### src/rtl/receptor_display.sv
// Serial display link receiver: synchronises io_* lines, deserialises MSB-first bytes
// into command / frame-buffer writes. Define RX_CMD_DECODE_EN to enable command decode.
module receptor_display #(
  parameter int FRAME_BYTES = 1024,
  parameter int ADDR_W      = 10
) (
  input  logic              clk,
  input  logic              rst_n,
  input  logic              io_sclk,
  input  logic              io_sdin,
  input  logic              io_cs,
  input  logic              io_dc,
  input  logic              io_reset,
  output logic              cmd_valid,
  output logic [7:0]        cmd_byte,
  output logic              wr_en,
  output logic [ADDR_W-1:0] wr_addr,
  output logic [7:0]        wr_data,
  output logic              frame_done,
  output logic              display_on,
  output logic [7:0]        abort_cnt
);
  localparam logic [1:0] ST_IDLE    = 2'd0;
  localparam logic [1:0] ST_SHIFT   = 2'd1;
  localparam logic [1:0] ST_HOLDRST = 2'd2;
  localparam logic [ADDR_W-1:0] LAST_ADDR = ADDR_W'(FRAME_BYTES - 1);

  logic [1:0]        sclk_sync_q, cs_sync_q, rst_sync_q, sdin_sync_q, dc_sync_q;
  logic              sclk_d_q, edge_q, sdin_q, dc_q;
  logic [1:0]        state_q, state_d;
  logic [2:0]        bitcnt_q, bitcnt_d;
  logic [7:0]        shift_q, shift_d;
  logic              cmd_valid_q, cmd_valid_d, wr_en_q, wr_en_d, frame_done_q, frame_done_d;
  logic [7:0]        cmd_byte_q, cmd_byte_d, wr_data_q, wr_data_d, abort_q, abort_d;
  logic [ADDR_W-1:0] addr_q, addr_d;
  logic              disp_q, disp_d;
`ifndef RX_CMD_DECODE_EN
  logic              init_q;
`endif

  // Synchronisers and edge-detect stage; sclk chain idles high so a release never fakes an edge
  always_ff @(posedge clk or negedge rst_n) begin
    if (!rst_n) begin
      sclk_sync_q <= 2'b11;
      sclk_d_q    <= 1'b1;
      cs_sync_q   <= 2'b11;
      rst_sync_q  <= 2'b11;
      edge_q      <= 1'b0;
    end else begin
      sclk_sync_q <= {sclk_sync_q[0], io_sclk};
      sclk_d_q    <= sclk_sync_q[1];
      cs_sync_q   <= {cs_sync_q[0], io_cs};
      rst_sync_q  <= {rst_sync_q[0], io_reset};
      edge_q      <= sclk_sync_q[1] & ~sclk_d_q;
    end
  end

  // Data path: sdin/dc follow the same stage count as the sclk edge
  always_ff @(posedge clk) begin
    sdin_sync_q <= {sdin_sync_q[0], io_sdin};
    dc_sync_q   <= {dc_sync_q[0], io_dc};
    sdin_q      <= sdin_sync_q[1];
    dc_q        <= dc_sync_q[1];
    shift_q     <= shift_d;
  end

  always_comb begin
    state_d      = state_q;
    bitcnt_d     = bitcnt_q;
    shift_d      = shift_q;
    cmd_valid_d  = 1'b0;
    wr_en_d      = 1'b0;
    frame_done_d = 1'b0;
    cmd_byte_d   = cmd_byte_q;
    wr_data_d    = wr_data_q;
    abort_d      = abort_q;
    disp_d       = disp_q;
    addr_d       = addr_q;
    // Address advances the cycle after the write pulse so wr_addr shows the written slot
    if (wr_en_q) addr_d = (addr_q == LAST_ADDR) ? '0 : addr_q + 1'b1;
`ifdef RX_CMD_DECODE_EN
    if (cmd_valid_q) begin
      if (cmd_byte_q == 8'hAF) disp_d = 1'b1;
      if (cmd_byte_q == 8'hAE) disp_d = 1'b0;
      if (cmd_byte_q == 8'h21 || cmd_byte_q == 8'h22) addr_d = '0;
    end
`else
    if (!init_q) disp_d = 1'b1;
`endif
    if (!rst_sync_q[1]) begin
      state_d  = ST_HOLDRST;
      bitcnt_d = '0;
      addr_d   = '0;
      disp_d   = 1'b0;
    end else begin
      case (state_q)
        ST_IDLE: begin
          bitcnt_d = '0;
          if (!cs_sync_q[1]) state_d = ST_SHIFT;
        end
        ST_SHIFT: begin
          if (edge_q) begin
            shift_d  = {shift_q[6:0], sdin_q};
            bitcnt_d = bitcnt_q + 3'd1;
            if (bitcnt_q == 3'd7) begin
              if (dc_q) begin
                wr_en_d      = 1'b1;
                wr_data_d    = shift_d;
                frame_done_d = (addr_q == LAST_ADDR);
              end else begin
                cmd_valid_d = 1'b1;
                cmd_byte_d  = shift_d;
              end
            end
          end
          // A byte completing in the same cycle as cs rise is still delivered
          if (cs_sync_q[1]) begin
            state_d = ST_IDLE;
            if (bitcnt_d != 3'd0 && abort_q != 8'hFF) abort_d = abort_q + 8'd1;
            bitcnt_d = '0;
          end
        end
        ST_HOLDRST: begin
          bitcnt_d = '0;
          addr_d   = '0;
          disp_d   = 1'b0;
          state_d  = ST_IDLE;
        end
        default: state_d = ST_IDLE;
      endcase
    end
  end

  always_ff @(posedge clk or negedge rst_n) begin
    if (!rst_n) begin
      state_q      <= ST_IDLE;
      bitcnt_q     <= '0;
      cmd_valid_q  <= 1'b0;
      wr_en_q      <= 1'b0;
      frame_done_q <= 1'b0;
      cmd_byte_q   <= '0;
      wr_data_q    <= '0;
      abort_q      <= '0;
      addr_q       <= '0;
      disp_q       <= 1'b0;
`ifndef RX_CMD_DECODE_EN
      init_q       <= 1'b0;
`endif
    end else begin
      state_q      <= state_d;
      bitcnt_q     <= bitcnt_d;
      cmd_valid_q  <= cmd_valid_d;
      wr_en_q      <= wr_en_d;
      frame_done_q <= frame_done_d;
      cmd_byte_q   <= cmd_byte_d;
      wr_data_q    <= wr_data_d;
      abort_q      <= abort_d;
      addr_q       <= addr_d;
      disp_q       <= disp_d;
`ifndef RX_CMD_DECODE_EN
      init_q       <= 1'b1;
`endif
    end
  end

  assign cmd_valid  = cmd_valid_q;
  assign cmd_byte   = cmd_byte_q;
  assign wr_en      = wr_en_q;
  assign wr_addr    = addr_q;
  assign wr_data    = wr_data_q;
  assign frame_done = frame_done_q;
  assign display_on = disp_q;
  assign abort_cnt  = abort_q;
endmodule

### config.mk
export PLATFORM = asap7
export DESIGN_NAME = receptor_display
export DESIGN_NICKNAME = d
export VERILOG_FILES = /design/src/rtl/receptor_display.sv
export SDC_FILE = /design/constraint.sdc
export NUM_CORES = 1
export LEC_CHECK = 0
export BUFFER_PORTS_ARGS = -buffer_cell BUFx3_ASAP7_75t_R
export CAP_MARGIN = 20
export CORE_MARGIN = 1
export CORE_UTILIZATION = 45
export CORNER = BC
export DETAILED_ROUTE_END_ITERATION = 8
export PLACE_DENSITY = 0.7
export SETUP_SLACK_MARGIN = 40.0
export SYNTH_ARGS = -nofsm -noshare
export SYNTH_HDL_FRONTEND = slang
export SYNTH_SLANG_ARGS = --single-unit
### constraint.sdc
# times in ps, capacitances in fF
create_clock -name clk -period 326 [get_ports clk]
set_input_delay 16.3 -clock clk [delete_from_list [all_inputs] [get_ports clk]]
set_output_delay 16.3 -clock clk [all_outputs]
set_load 1 [all_outputs]
### asap7_excerpts/config.mk
# Excerpt of asap7/config.mk
# The design's config.mk overrides what is set with ?=.
export DONT_USE_CELLS          = *x1p*_ASAP7* *xp*_ASAP7*
export DONT_USE_CELLS          += SDF* ICG*
export MIN_ROUTING_LAYER       ?= M2
export MIN_CLK_ROUTING_LAYER   ?= M4
export MAX_ROUTING_LAYER       ?= M7
### asap7_excerpts/tech.lef
# Excerpt of asap7/lef/asap7_tech_1x_201209.lef
LAYER M2
  TYPE ROUTING ;
  DIRECTION HORIZONTAL ;
  WIDTH 0.018 ;
  PITCH 0.045 0.036 ;
END M2
LAYER M3
  TYPE ROUTING ;
  DIRECTION VERTICAL ;
  PITCH 0.036 ;
  WIDTH 0.018 ;
END M3
LAYER M4
  TYPE ROUTING ;
  DIRECTION HORIZONTAL ;
  PITCH 0.048 ;
  WIDTH 0.024 ;
END M4
LAYER M5
  TYPE ROUTING ;
  DIRECTION VERTICAL ;
  PITCH 0.048 ;
  WIDTH 0.024 ;
END M5
LAYER M6
  TYPE ROUTING ;
  DIRECTION HORIZONTAL ;
  PITCH 0.064 ;
  WIDTH 0.032 ;
END M6
LAYER M7
  TYPE ROUTING ;
  DIRECTION VERTICAL ;
  PITCH 0.064 ;
  WIDTH 0.032 ;
  TYPE ROUTING ;
  DIRECTION VERTICAL ;
END M7
# Excerpt of asap7/lef/asap7sc7p5t_28_R_1x_220121a.lef
SITE asap7sc7p5t
  CLASS CORE ;
  SIZE 0.054 BY 0.270 ;
END asap7sc7p5t
### asap7_excerpts/setRC.tcl
# Excerpt of asap7/setRC.tcl
# Resistance in kohm and capacitance in fF, per um of wire. Final timing uses extracted values instead.
set_layer_rc -layer M2 -resistance 4.62311E-02 -capacitance 1.84542E-01
set_layer_rc -layer M3 -resistance 3.63251E-02 -capacitance 1.53955E-01
set_layer_rc -layer M4 -resistance 2.03083E-02 -capacitance 1.89434E-01
set_layer_rc -layer M5 -resistance 1.93005E-02 -capacitance 1.71593E-01
set_layer_rc -layer M6 -resistance 1.18619E-02 -capacitance 1.76146E-01
set_layer_rc -layer M7 -resistance 1.25311E-02 -capacitance 1.47030E-01
set_wire_rc -signal -resistance 3.23151E-02 -capacitance 1.73323E-01
set_wire_rc -clock -resistance 5.13971E-02 -capacitance 1.44549E-01
### asap7_excerpts/cells.lib
/* An excerpt, not the whole library; the values are those that the flow read. It holds, for a
   selection of cell families, the type with the most total area after synthesis of the first run.
   Some cells of the worst setup path after layout of the first run are included. Some of that
   path's arcs have their delay table, with only the index points near the path's slews and loads.
   All files have the units and conditions of the first. Everything else is left out. */
/* asap7/lib/NLDM/asap7sc7p5t_AO_RVT_FF_nldm_211120.lib.gz */
library (asap7sc7p5t_AO_RVT_FF_nldm_211120) {
  delay_model : table_lookup;
  capacitive_load_unit (1,ff);
  leakage_power_unit : "1pW";
  time_unit : "1ps";
  voltage_unit : "1V";
  nom_temperature : 0;
  nom_voltage : 0.77;
  operating_conditions (PVT_0P77V_0C) {
    process : 1;
    temperature : 0;
    voltage : 0.77;
  }
  cell (AOI21x1_ASAP7_75t_R) {
    area : 0.11664;
    leakage_power () {
      value : 80.7926;
    }
    pin (Y) {
      direction : output;
      function : "(!A1 * !B) + (!A2 * !B)";
    }
    pin (A1) {
      direction : input;
      capacitance : 1.23979;
    }
    pin (A2) {
      direction : input;
      capacitance : 1.08977;
    }
    pin (B) {
      direction : input;
      capacitance : 1.24162;
    }
  }
}
/* asap7/lib/NLDM/asap7sc7p5t_INVBUF_RVT_FF_nldm_220122.lib.gz */
library (asap7sc7p5t_INVBUF_RVT_FF_nldm_211120) {
  cell (INVx1_ASAP7_75t_R) {
    area : 0.04374;
    leakage_power () {
      value : 32.6162;
    }
    pin (Y) {
      direction : output;
      function : "!A";
    }
    pin (A) {
      direction : input;
      capacitance : 0.683716;
    }
  }
}
/* asap7/lib/NLDM/asap7sc7p5t_OA_RVT_FF_nldm_211120.lib.gz */
library (asap7sc7p5t_OA_RVT_FF_nldm_211120) {
  cell (OA21x2_ASAP7_75t_R) {
    area : 0.10206;
    leakage_power () {
      value : 118.393;
    }
    pin (Y) {
      direction : output;
      function : "(A1 * B) + (A2 * B)";
    }
    pin (A1) {
      direction : input;
      capacitance : 0.618357;
    }
    pin (A2) {
      direction : input;
      capacitance : 0.64849;
    }
    pin (B) {
      direction : input;
      capacitance : 0.636321;
    }
  }
}
/* asap7/lib/NLDM/asap7sc7p5t_SIMPLE_RVT_FF_nldm_211120.lib.gz */
library (asap7sc7p5t_SIMPLE_RVT_FF_nldm_250407) {
  lu_table_template (delay_template_7x7) {
    variable_1 : input_net_transition;
    variable_2 : total_output_net_capacitance;
  }
  cell (AND4x2_ASAP7_75t_R) {
    area : 0.11664;
    pin (Y) {
      direction : output;
      function : "(A * B * C * D)";
      timing () {
        related_pin : "B";
        timing_sense : positive_unate;
        timing_type : combinational;
        cell_rise (delay_template_7x7) {
          index_1 ("80, 160, 320");
          index_2 ("1.44, 2.88, 5.76");
          values ( \
            "37.4246, 40.7826, 46.2263", \
            "45.8357, 49.3269, 54.8835", \
            "57.8999, 61.711, 67.5984" \
          );
        }
      }
    }
    pin (A) {
      direction : input;
      capacitance : 0.656848;
    }
    pin (B) {
      direction : input;
      capacitance : 0.613642;
    }
    pin (C) {
      direction : input;
      capacitance : 0.611367;
    }
    pin (D) {
      direction : input;
      capacitance : 0.629098;
    }
  }
  cell (AND5x1_ASAP7_75t_R) {
    area : 0.11664;
    pin (Y) {
      direction : output;
      function : "(A * B * C * D * E)";
      timing () {
        related_pin : "D";
        timing_sense : positive_unate;
        timing_type : combinational;
        cell_rise (delay_template_7x7) {
          index_1 ("20, 40");
          index_2 ("5.76, 11.52, 23.04, 46.08");
          values ( \
            "45.0067, 60.9195, 91.405, 151.814", \
            "47.126, 63.0928, 93.5832, 153.995" \
          );
        }
      }
    }
    pin (A) {
      direction : input;
      capacitance : 0.565781;
    }
    pin (B) {
      direction : input;
      capacitance : 0.521039;
    }
    pin (C) {
      direction : input;
      capacitance : 0.519626;
    }
    pin (D) {
      direction : input;
      capacitance : 0.519304;
    }
    pin (E) {
      direction : input;
      capacitance : 0.560405;
    }
  }
  cell (NAND2x1_ASAP7_75t_R) {
    area : 0.08748;
    cell_leakage_power : 73.0228;
    leakage_power () {
      value : 73.0228;
    }
    pin (Y) {
      direction : output;
      function : "(!A) + (!B)";
    }
    pin (A) {
      direction : input;
      capacitance : 1.07898;
    }
    pin (B) {
      direction : input;
      capacitance : 1.08055;
    }
  }
  cell (NOR2x2_ASAP7_75t_R) {
    area : 0.1458;
    pin (Y) {
      direction : output;
      function : "(!A * !B)";
      timing () {
        related_pin : "B";
        timing_sense : negative_unate;
        timing_type : combinational;
        cell_rise (delay_template_7x7) {
          index_1 ("20, 40, 80");
          index_2 ("1.44, 2.88, 5.76");
          values ( \
            "9.25752, 12.0381, 16.54", \
            "11.6423, 15.2468, 21.14", \
            "14.76, 19.5049, 27.2185" \
          );
        }
      }
    }
    pin (A) {
      direction : input;
      capacitance : 2.10831;
    }
    pin (B) {
      direction : input;
      capacitance : 2.22658;
    }
  }
}
/* asap7/lib/NLDM/asap7sc7p5t_SEQ_RVT_FF_nldm_220123.lib */
library (asap7sc7p5t_SEQ_RVT_FF_nldm_220123) {
  lu_table_template (delay_template_7x7) {
    variable_1 : input_net_transition;
    variable_2 : total_output_net_capacitance;
  }
  cell (DFFASRHQNx1_ASAP7_75t_R) {
    area : 0.37908;
    leakage_power () {
      value : 190.671;
    }
    pin (QN) {
      direction : output;
      function : "IQN";
      timing () {
        related_pin : "CLK";
        timing_sense : non_unate;
        timing_type : rising_edge;
        cell_fall (delay_template_7x7) {
          index_1 ("20, 40");
          index_2 ("2.88, 5.76, 11.52");
          values ( \
            "51.0991, 60.73, 76.2625", \
            "55.2367, 64.8754, 80.4174" \
          );
        }
      }
    }
    pin (CLK) {
      direction : input;
      capacitance : 0.503152;
    }
    pin (D) {
      direction : input;
      capacitance : 0.623429;
    }
    pin (RESETN) {
      direction : input;
      capacitance : 0.802909;
    }
    pin (SETN) {
      direction : input;
      capacitance : 1.16446;
    }
    ff (IQN,IQNN) {
      clear : "!SETN";
      clocked_on : "CLK";
      next_state : "!D";
      preset : "!RESETN";
    }
  }
}
### The excerpt's cells in the synthesized netlist of the first run

Instances and area:

| cell | number | area of all instances (sq um) |
|---|---|---|
| DFFASRHQNx1 | 52 | 19.712 |
| INVx1 | 57 | 2.493 |
| OA21x2 | 20 | 2.041 |
| NAND2x1 | 20 | 1.750 |
| AOI21x1 | 11 | 1.283 |
| AND5x1 | 4 | 0.467 |
| NOR2x2 | 1 | 0.146 |
| AND4x2 | 1 | 0.117 |
| other types (28) | 98 | 14.026 |
| total | 264 | 42.034 |

### Cell delays on the worst setup path of the routed design of the first run

With extracted wires. A load is pins plus wire; the timer also models wire resistance, so a delay can differ from the table's value at that load.

| launch | value |
|---|---|
| path type | register to register |
| clock arrival at the launching flip-flop | 44.8 ps |

Arc by arc:

| cell | pins | transitions | wire delay to the input (ps) | slew at the input (ps) | fanout | output load (fF) | arc delay (ps) |
|---|---|---|---|---|---|---|---|
| DFFASRHQNx1 | CLK to QN | rise to fall | 0.0 | 23.5 | 8 | 8.79 | 68.5 |
| NOR2x2 | B to Y | fall to rise | 2.0 | 58.9 | 6 | 5.11 | 22.3 |
| AND5x1 | D to Y | rise to rise | 0.5 | 30.5 | 18 | 16.59 | 74.6 |
| AND4x2 | B to Y | rise to rise | 2.4 | 109.2 | 1 | 0.69 | 38.7 |

| end of the path | value |
|---|---|
| arrival | 253.9 ps |
| data required time | 357.2 ps |
| slack | 103.3 ps |

==> results of run 1 <==
-- logic make-up after synthesis --
logic type | count (synthesis) | synth area share
simple gates | 79 | 0.189
other cells | 1 | 0.00104
buf+inv | 67 | 0.0898
compound gates | 43 | 0.126
xor+xnor | 9 | 0.0347
flops | 65 | 0.559
-- state kept, by name, indices dropped and copies added (netlist names), 2 cells and up --
| register | count |
|---|---|
| abort_cnt | 8 |
| bitcnt_q | 3 |
| cmd_byte | 8 |
| cs_sync_q | 2 |
| dc_sync_q | 2 |
| rst_sync_q | 2 |
| sclk_sync_q | 2 |
| sdin_sync_q | 2 |
| shift_q | 7 |
| state_q | 2 |
| wr_addr | 10 |
| wr_data | 8 |
-- cell type report --
class / instances / area [sq um]
fillers: 521 / 38.7
flip-flops and latches: 65 / 23.5
multi-input cells: 131 / 14.7
repair buffers: 66 / 5.45
inverters: 57 / 2.49
tie cells: 53 / 2.32
well taps: 70 / 2.04
clock buffers: 13 / 1.41
clock inverters: 3 / 0.233
-- final timing paths --
path	startpoint	endpoint	slack, ps	depth (start not counted)
worst max-delay path	rst_sync_q[1]$_DFF_PN1_	frame_done$_DFF_PN0_	103	3
worst min-delay path	io_dc	dc_sync_q[0]$_DFF_P_	3	4
worst max register to register	rst_sync_q[1]$_DFF_PN1_	frame_done$_DFF_PN0_	103	3
worst min register to register	dc_sync_q[1]$_DFF_P_	dc_q$_DFF_P_	29	1
max in group asynchronous	rst_n	rst_sync_q[0]$_DFF_PN1_	258	3
min in group asynchronous	rst_n	cmd_byte[4]$_DFFE_PN0P_	4	3
-- stage by stage --
step / cell area [sq um] / instances / hold slack [ps] / utilization
3_5_place_dp: 48.9 / 420 / 16.5 / 0.539
4_1_cts: 51.9 / 454 / 0.163 / 0.571
2_1_floorplan: 44.3 / 316 / -9.49 / -
3_3_place_gp: 48.9 / 420 / 16.5 / 0.539
6_report: 52.2 / 458 / 2.94 / 0.574
5_1_grt: 52.2 / 458 / 0.600 / 0.574
-- per-layer routing --
metal,share of wire,global-route usage,vias up
M1,-,-,1031
M2,0.39,0.128,1438
M3,0.49,0.116,126
M4,0.080,0.0248,28
M5,0.038,0.0275,0
M6,0,0,0
M7,0,0,-
-- power by group through the flow --
stage                     clock network (mW)  logic (mW)  registers [mW]
after floorplan                            0      0.0233           0.220
after global placement                     0      0.0292           0.223
after detailed placement                   0      0.0296           0.223
after CTS                              0.216      0.0343           0.216
after global routing                   0.225      0.0376           0.216
final                                  0.212      0.0354           0.215
-- repair_timing --
action                                 CTS  global route
endpoints found under the hold margin   50             4
hold buffers                            18             4
setup endpoints to repair                0             0
-- synth_stat cells (2+ instances only) --
cell type	count	area, sq um
AND2x2	11	0.962
AND3x1	9	0.787
AND4x1	6	0.612
AND5x1	4	0.467
AO21x1	3	0.262
AO31x2	4	0.933
AOI21x1	11	1.28
BUFx2	2	0.146
BUFx3	2	0.175
BUFx6f	4	0.583
DFFASRHQNx1	52	19.7
DFFHQNx1	13	3.79
INVx1	57	2.49
NAND2x1	20	1.75
NOR2x1	6	0.525
OA21x2	20	2.04
OR3x1	5	0.437
OR3x4	2	0.262
OR4x1	8	0.816
OR5x1	2	0.233
XNOR2x2	8	1.28
-- worst min-delay path: stages --
cell   delay (ps)
BUFx2          10
BUFx2          12
BUFx3          11
BUFx2          12
-- cell usage in the layout, fill, tap and decap left out --
master,synthesis,routed
NAND3x1,1,1
DFFHQNx1,13,13
NOR2x1,6,6
BUFx12,0,2
TIEHIx1,1,53
AND5x1,4,4
BUFx2,2,31
DFFASRHQNx1,52,52
XNOR2x2,8,8
AO211x2,1,1
OR3x1,5,5
AND4x2,1,1
BUFx3,2,44
INVx3,0,2
AND4x1,6,6
INVx1,57,57
OA211x2,1,1
OR3x4,2,2
OA21x2,20,20
OAI21x1,1,1
NOR2x2,1,1
AND5x2,1,1
AOI21x1,11,11
XNOR2x1,1,1
OR2x2,1,1
OA33x2,1,1
AND3x1,9,9
AND2x2,11,11
NOR3x2,1,1
AO31x2,4,4
NAND2x1,20,20
AO21x1,3,3
OR5x1,2,2
BUFx8,0,1
OR4x1,8,8
INVx4,0,1
AOI211x1,1,1
BUFx4f,1,1
==> results by group, run 1 <==
Timing
  • Slew margin rel.: 0.609
  • Fin. Hold Viols: 0
  • Final worst path period share: 0.683
  • Final Slew Violations: 0
  • Layout Skew: 3.77 ps
  • RSZ-0062 raised after global routing: false
  • Slew @ Worst Pin: 125 ps
  • Fmax: 4490 MHz
  • Setup TNS: 0 ps
  • # setup viols final: 0
  • Final Critical Period: 223 ps
  • Final worst slack: 103 ps

Yosys
  • Sequential-to-total area share from yosys stat: 0.559
  • Synth Cell Area: 42.0 sq um
  • Yosys cell types: 36
  • Syn_area_per_cell: 0.159 sq um
  • Seq cells post-synth: 65
  • Predominant post-synthesis flop cell: DFFASRHQNx1
  • FFs w/ async S/R, synth: 0.800
  • Synth warn: 1
  • Mapped Cells: 264

Routing
  • Drt wl/cell: 1.39 um
  • ANT nets after route: 0
  • Vias per inst: 5.73
  • DR pass1 iterations: 3
  • WL M2: 246 um
  • # DRC: 0
  • Routed wl M3: 315 um
  • Vias: 2623
  • Routed Wire Length: 638 um
  • M4 Wirelength: 51 um
  • DR iter-0 viols: 49

Clock tree
  • CTS tree: built
  • Clock latency on the worst-skew pair: 45 ps
  • Setup Buffers After CTS: 0
  • Max clock buf depth: 2
  • Root Buffer: BUFx2
  • H-tree Lvls: 3
  • CTS buffer count: 9
  • PostCTS Resize Cnt: 0
  • Reg clk slew, reported paths: 24 ps
  • CTS Sinks: 65

Finish
  • Area grow syn2layout: 24.1%
  • Share of layout cells above drive strength 1: 0.348
  • Fin nets: 390
  • Ant. Diodes: 0

Global routing
  • Largest net degree at the start of global routing: 49
  • Total Routing Usage GR: 0.0600
  • First-pass GRT wire length: 1.06 mm
  • Global route total overflow: 0
  • Vias in the first global route: 2380

Power
  • Clock power frac: 0.458
  • Static leakage: 26.2 nW
  • Sw Ratio: 0.296
  • Reg power frac: 0.465
  • Worst vdd ir: 3.52 mV
  • Switching power of the nets: 0.137 mW
  • Comb pwr share: 0.076
  • Tot Pwr: 0.463 mW
  • PD cells: 8880 nW/um^2
  • Cell Int Power: 0.326 mW

Placed design
  • Port Buf Inserts: 44
  • Dpl hpwl: 451 um
  • GP Congestion: 0.525
  • Placement Setup Slack: 109 ps

Critical path
  • CP arrival: 254 ps
  • Worst path top cell family by delay: simple AND/OR/NAND/NOR gates
  • Crit end category: flop
  • CP Launch Type: flop
  • Slowest CP cell: AND5x1
  • Crit path max fanout: 18
  • Critical path buffers and inverters: 0
  • CP peak stage delay: 75 ps
  • CP required: 357 ps
  • CP Class: reg -> reg
  • CP Cell Sequence: NOR2x2 -> AND5x1 -> AND4x2

Flow run
  • Max cap viols: 0

Floorplanning
  • Core area: 90.8 sq um
  • IO Count: 45
  • Row count: 35
  • DIE HEIGHT: 11.7 um
  • Die X: 11.7 um
  • Initial cell density of the core: 0.463
  • DIE AREA: 136 sq um

Min path
  • Worst Hold Class: in -> reg

Status
  • Status: completed
(Power assumes the default switching activity.)
==> inputs of run 2 (changes only) <==
==> constraint.sdc (replaced) <==
# times in ps, capacitances in fF
create_clock -name clk -period 220 [get_ports clk]
set_input_delay 11 -clock clk [delete_from_list [all_inputs] [get_ports clk]]
set_output_delay 11 -clock clk [all_outputs]
set_load 1 [all_outputs]
==> run 2 against run 1 <==
Compared with the run above: highest routed layer unchanged; count of clock-buffer cells in the layout grew 2; global-route usage increased by 0.31 points; register-to-register slack worse by 59 ps; die area unchanged; clock power up 49%; largest power group unchanged; final area rose by 3.6%; critical endpoint is now wr_addr[8]$_DFFE_PN0P_.
==> results by group, run 2 (same netlist as run 1, synthesis figures left out) <==
Timing
  • Final worst path period share: 0.798 (+0.115)
  • Slew @ Worst Pin: 115 ps (-10.4 ps)
  • Final Slew Violations: 0 (unchanged)
  • # setup viols final: 0 (unchanged)
  • Layout Skew: 4.54 ps (+0.768 ps)
  • Fmax: 5700 MHz (+27%)
  • Final Critical Period: 176 ps (-47.1 ps)
  • Fin. Hold Viols: 0 (unchanged)
  • Setup TNS: 0 ps (unchanged)
  • RSZ-0062 raised after global routing: false
  • Slew margin rel.: 0.641 (+0.0324)

Critical path
  • Crit end category: flop
  • Crit path max fanout: 5 (-13)
  • CP required: 251 ps (-106 ps)
  • CP Launch Type: flop
  • Reg-to-reg slack, setup: 44 ps (-59 ps)
  • CP arrival: 207 ps (-47 ps)
  • CP Class: reg -> reg

Power
  • Reg power frac: 0.454 (-0.011)
  • Cell Int Power: 0.495 mW (+52%)
  • Switching power of the nets: 0.200 mW (+46%)
  • Comb pwr share: 0.091 (+0.015)
  • Static leakage: 28.7 nW (+9.5%)
  • Worst vdd ir: 4.11 mV (+17%)
  • Sw Ratio: 0.288 (-0.00811)
  • Clock power frac: 0.454 (-0.004)
  • PD cells: 12900 nW/um^2 (+45%)

Finish
  • Ant. Diodes: 0 (unchanged)
  • Fill count: 469 (-10%)
  • Most frequent cells in the layout: BUFx3 (62), INVx1 (56), TIEHIx1 (53)
  • Commonest non-fill, non-tap cell in the layout: BUFx3
  • Share of layout cells above drive strength 1: 0.386 (+0.0384)
  • Fin nets: 411 (+5.4%)
  • Area grow syn2layout: 28.6%
  • Final core occ: 0.595 (+0.0209)
  • Max FFs per register: 10 (unchanged)

Routing
  • Routed Wire Length: 683 um (+7.1%)
  • DR iter-0 viols: 47 (-4.1%)
  • Routed wl M3: 340 um (+7.9%)
  • WL M2: 272 um (+11%)
  • ANT nets after route: 0 (unchanged)
  • Vias per inst: 5.62 (-1.9%)
  • DR pass1 iterations: 2 (-1)
  • Vias: 2690 (+2.6%)
  • # DRC: 0 (unchanged)
  • Drt wl/cell: 1.43 um (+2.4%)
  • M4 Wirelength: 47 um (-7.8%)

Floorplanning
  • Initial cell density of the core: 0.463 (unchanged)
  • Core area: 90.8 sq um (unchanged)
  • DIE AREA: 136 sq um (unchanged)
  • Die X: 11.7 um (unchanged)
  • DIE HEIGHT: 11.7 um (unchanged)
  • Row count: 35 (unchanged)
  • IO Count: 45 (unchanged)

Placed design
  • Dpl hpwl: 452 um (+0.22%)
  • Port Buf Inserts: 44 (unchanged)
  • GP Congestion: 0.531 (+1.1%)

Flow run
  • Max cap viols: 0 (unchanged)

Global routing
  • Global route total overflow: 0 (unchanged)
  • Total Routing Usage GR: 0.0631 (+0.00308)
  • Vias in the first global route: 2495 (+4.8%)
  • Largest net degree at the start of global routing: 32 (-35%)
  • First-pass GRT wire length: 1.10 mm (+4.0%)

Clock tree
  • Clock latency on the worst-skew pair: 46 ps (about the same)
  • H-tree Lvls: 3 (unchanged)
  • Root Buffer: BUFx2
  • Reg clk slew, reported paths: 25 ps (about the same)
  • Max clock buf depth: 2 (unchanged)
  • CTS tree: built
  • CTS buffer count: 9 (unchanged)
  • CTS Sinks: 65 (unchanged)

Min path
  • Worst Hold Class: in -> async

Status
  • Status: completed
==> run 2: final cells by class <==
cell class / count / area [sq um] / area share
clock inverter: 1 / 0.0729 / 0.00135
multi-input combinational: 132 / 14.8 / 0.275
tap: 70 / 2.04 / 0.0378
timing repair buffer: 86 / 7.22 / 0.133
clock buffer: 15 / 1.56 / 0.0289
inverter: 57 / 2.51 / 0.0464
tie: 53 / 2.32 / 0.0429
sequential: 65 / 23.5 / 0.435
==> run 2: critical path, stage by stage (launching register included) <==
cell	delay (ps)
DFFASRHQNx1	55
OR4x2	42
OR4x1	29
XNOR2x2	21
AND2x2	14
==> run 2: final timing paths <==
kind                                             start                       to  depth (start not counted)
worst max-delay path            wr_addr[0]$_DFFE_PN0P_   wr_addr[8]$_DFFE_PN0P_                          4
worst min-delay path                             rst_n  bitcnt_q[2]$_DFFE_PN0P_                          4
worst max register to register  wr_addr[0]$_DFFE_PN0P_   wr_addr[8]$_DFFE_PN0P_                          4
worst min register to register  sdin_sync_q[1]$_DFF_P_           sdin_q$_DFF_P_                          1
max in group asynchronous                        rst_n   cs_sync_q[0]$_DFF_PN1_                          4
min in group clk                                 io_cs   cs_sync_q[0]$_DFF_PN1_                          5
==> run 2: per-stage QoR <==
step                power (mW)  area [sq um]  cells  hold WS, ps  setup slack (ps)
CTS                      0.697          53.2    470         1.42              40.0
detailed placement       0.376          49.4    426         11.2              34.6
global placement         0.375          49.4    426         11.2              37.7
floorplan                0.360          44.3    316        -14.8              42.8
global route             0.717          54.1    479         1.46              40.2
finish                   0.695          54.1    479         2.75              44.5
==> run 2: timing repair <==
item | CTS | global route
pin swaps | 0 | 2
setup endpoints to repair | 15 | 12
hold buffers | 23 | 0
resized for setup | 2 | 2
cloned | 0 | 1
hold endpoints to repair | 36 | 0
setup buffers | 5 | 8
==> run 2: power groups by stage <==
stage          Sequential [mW]  Combinational (mW)  Clock, mW
4_1_cts                  0.316              0.0610      0.320
3_3_place_gp             0.328              0.0474          0
6_report                 0.316              0.0635      0.315
2_1_floorplan            0.326              0.0346          0
3_5_place_dp             0.328              0.0479          0
5_1_grt                  0.316              0.0670      0.334
==> run 2: per-layer routing <==
metal	global-route usage	part of all wire	up-vias
M7	0	0	-
M6	0	0	0
M5	0.0282	0.035	0
M4	0.0248	0.069	30
M3	0.125	0.50	103
M2	0.132	0.40	1481
M1	-	-	1076
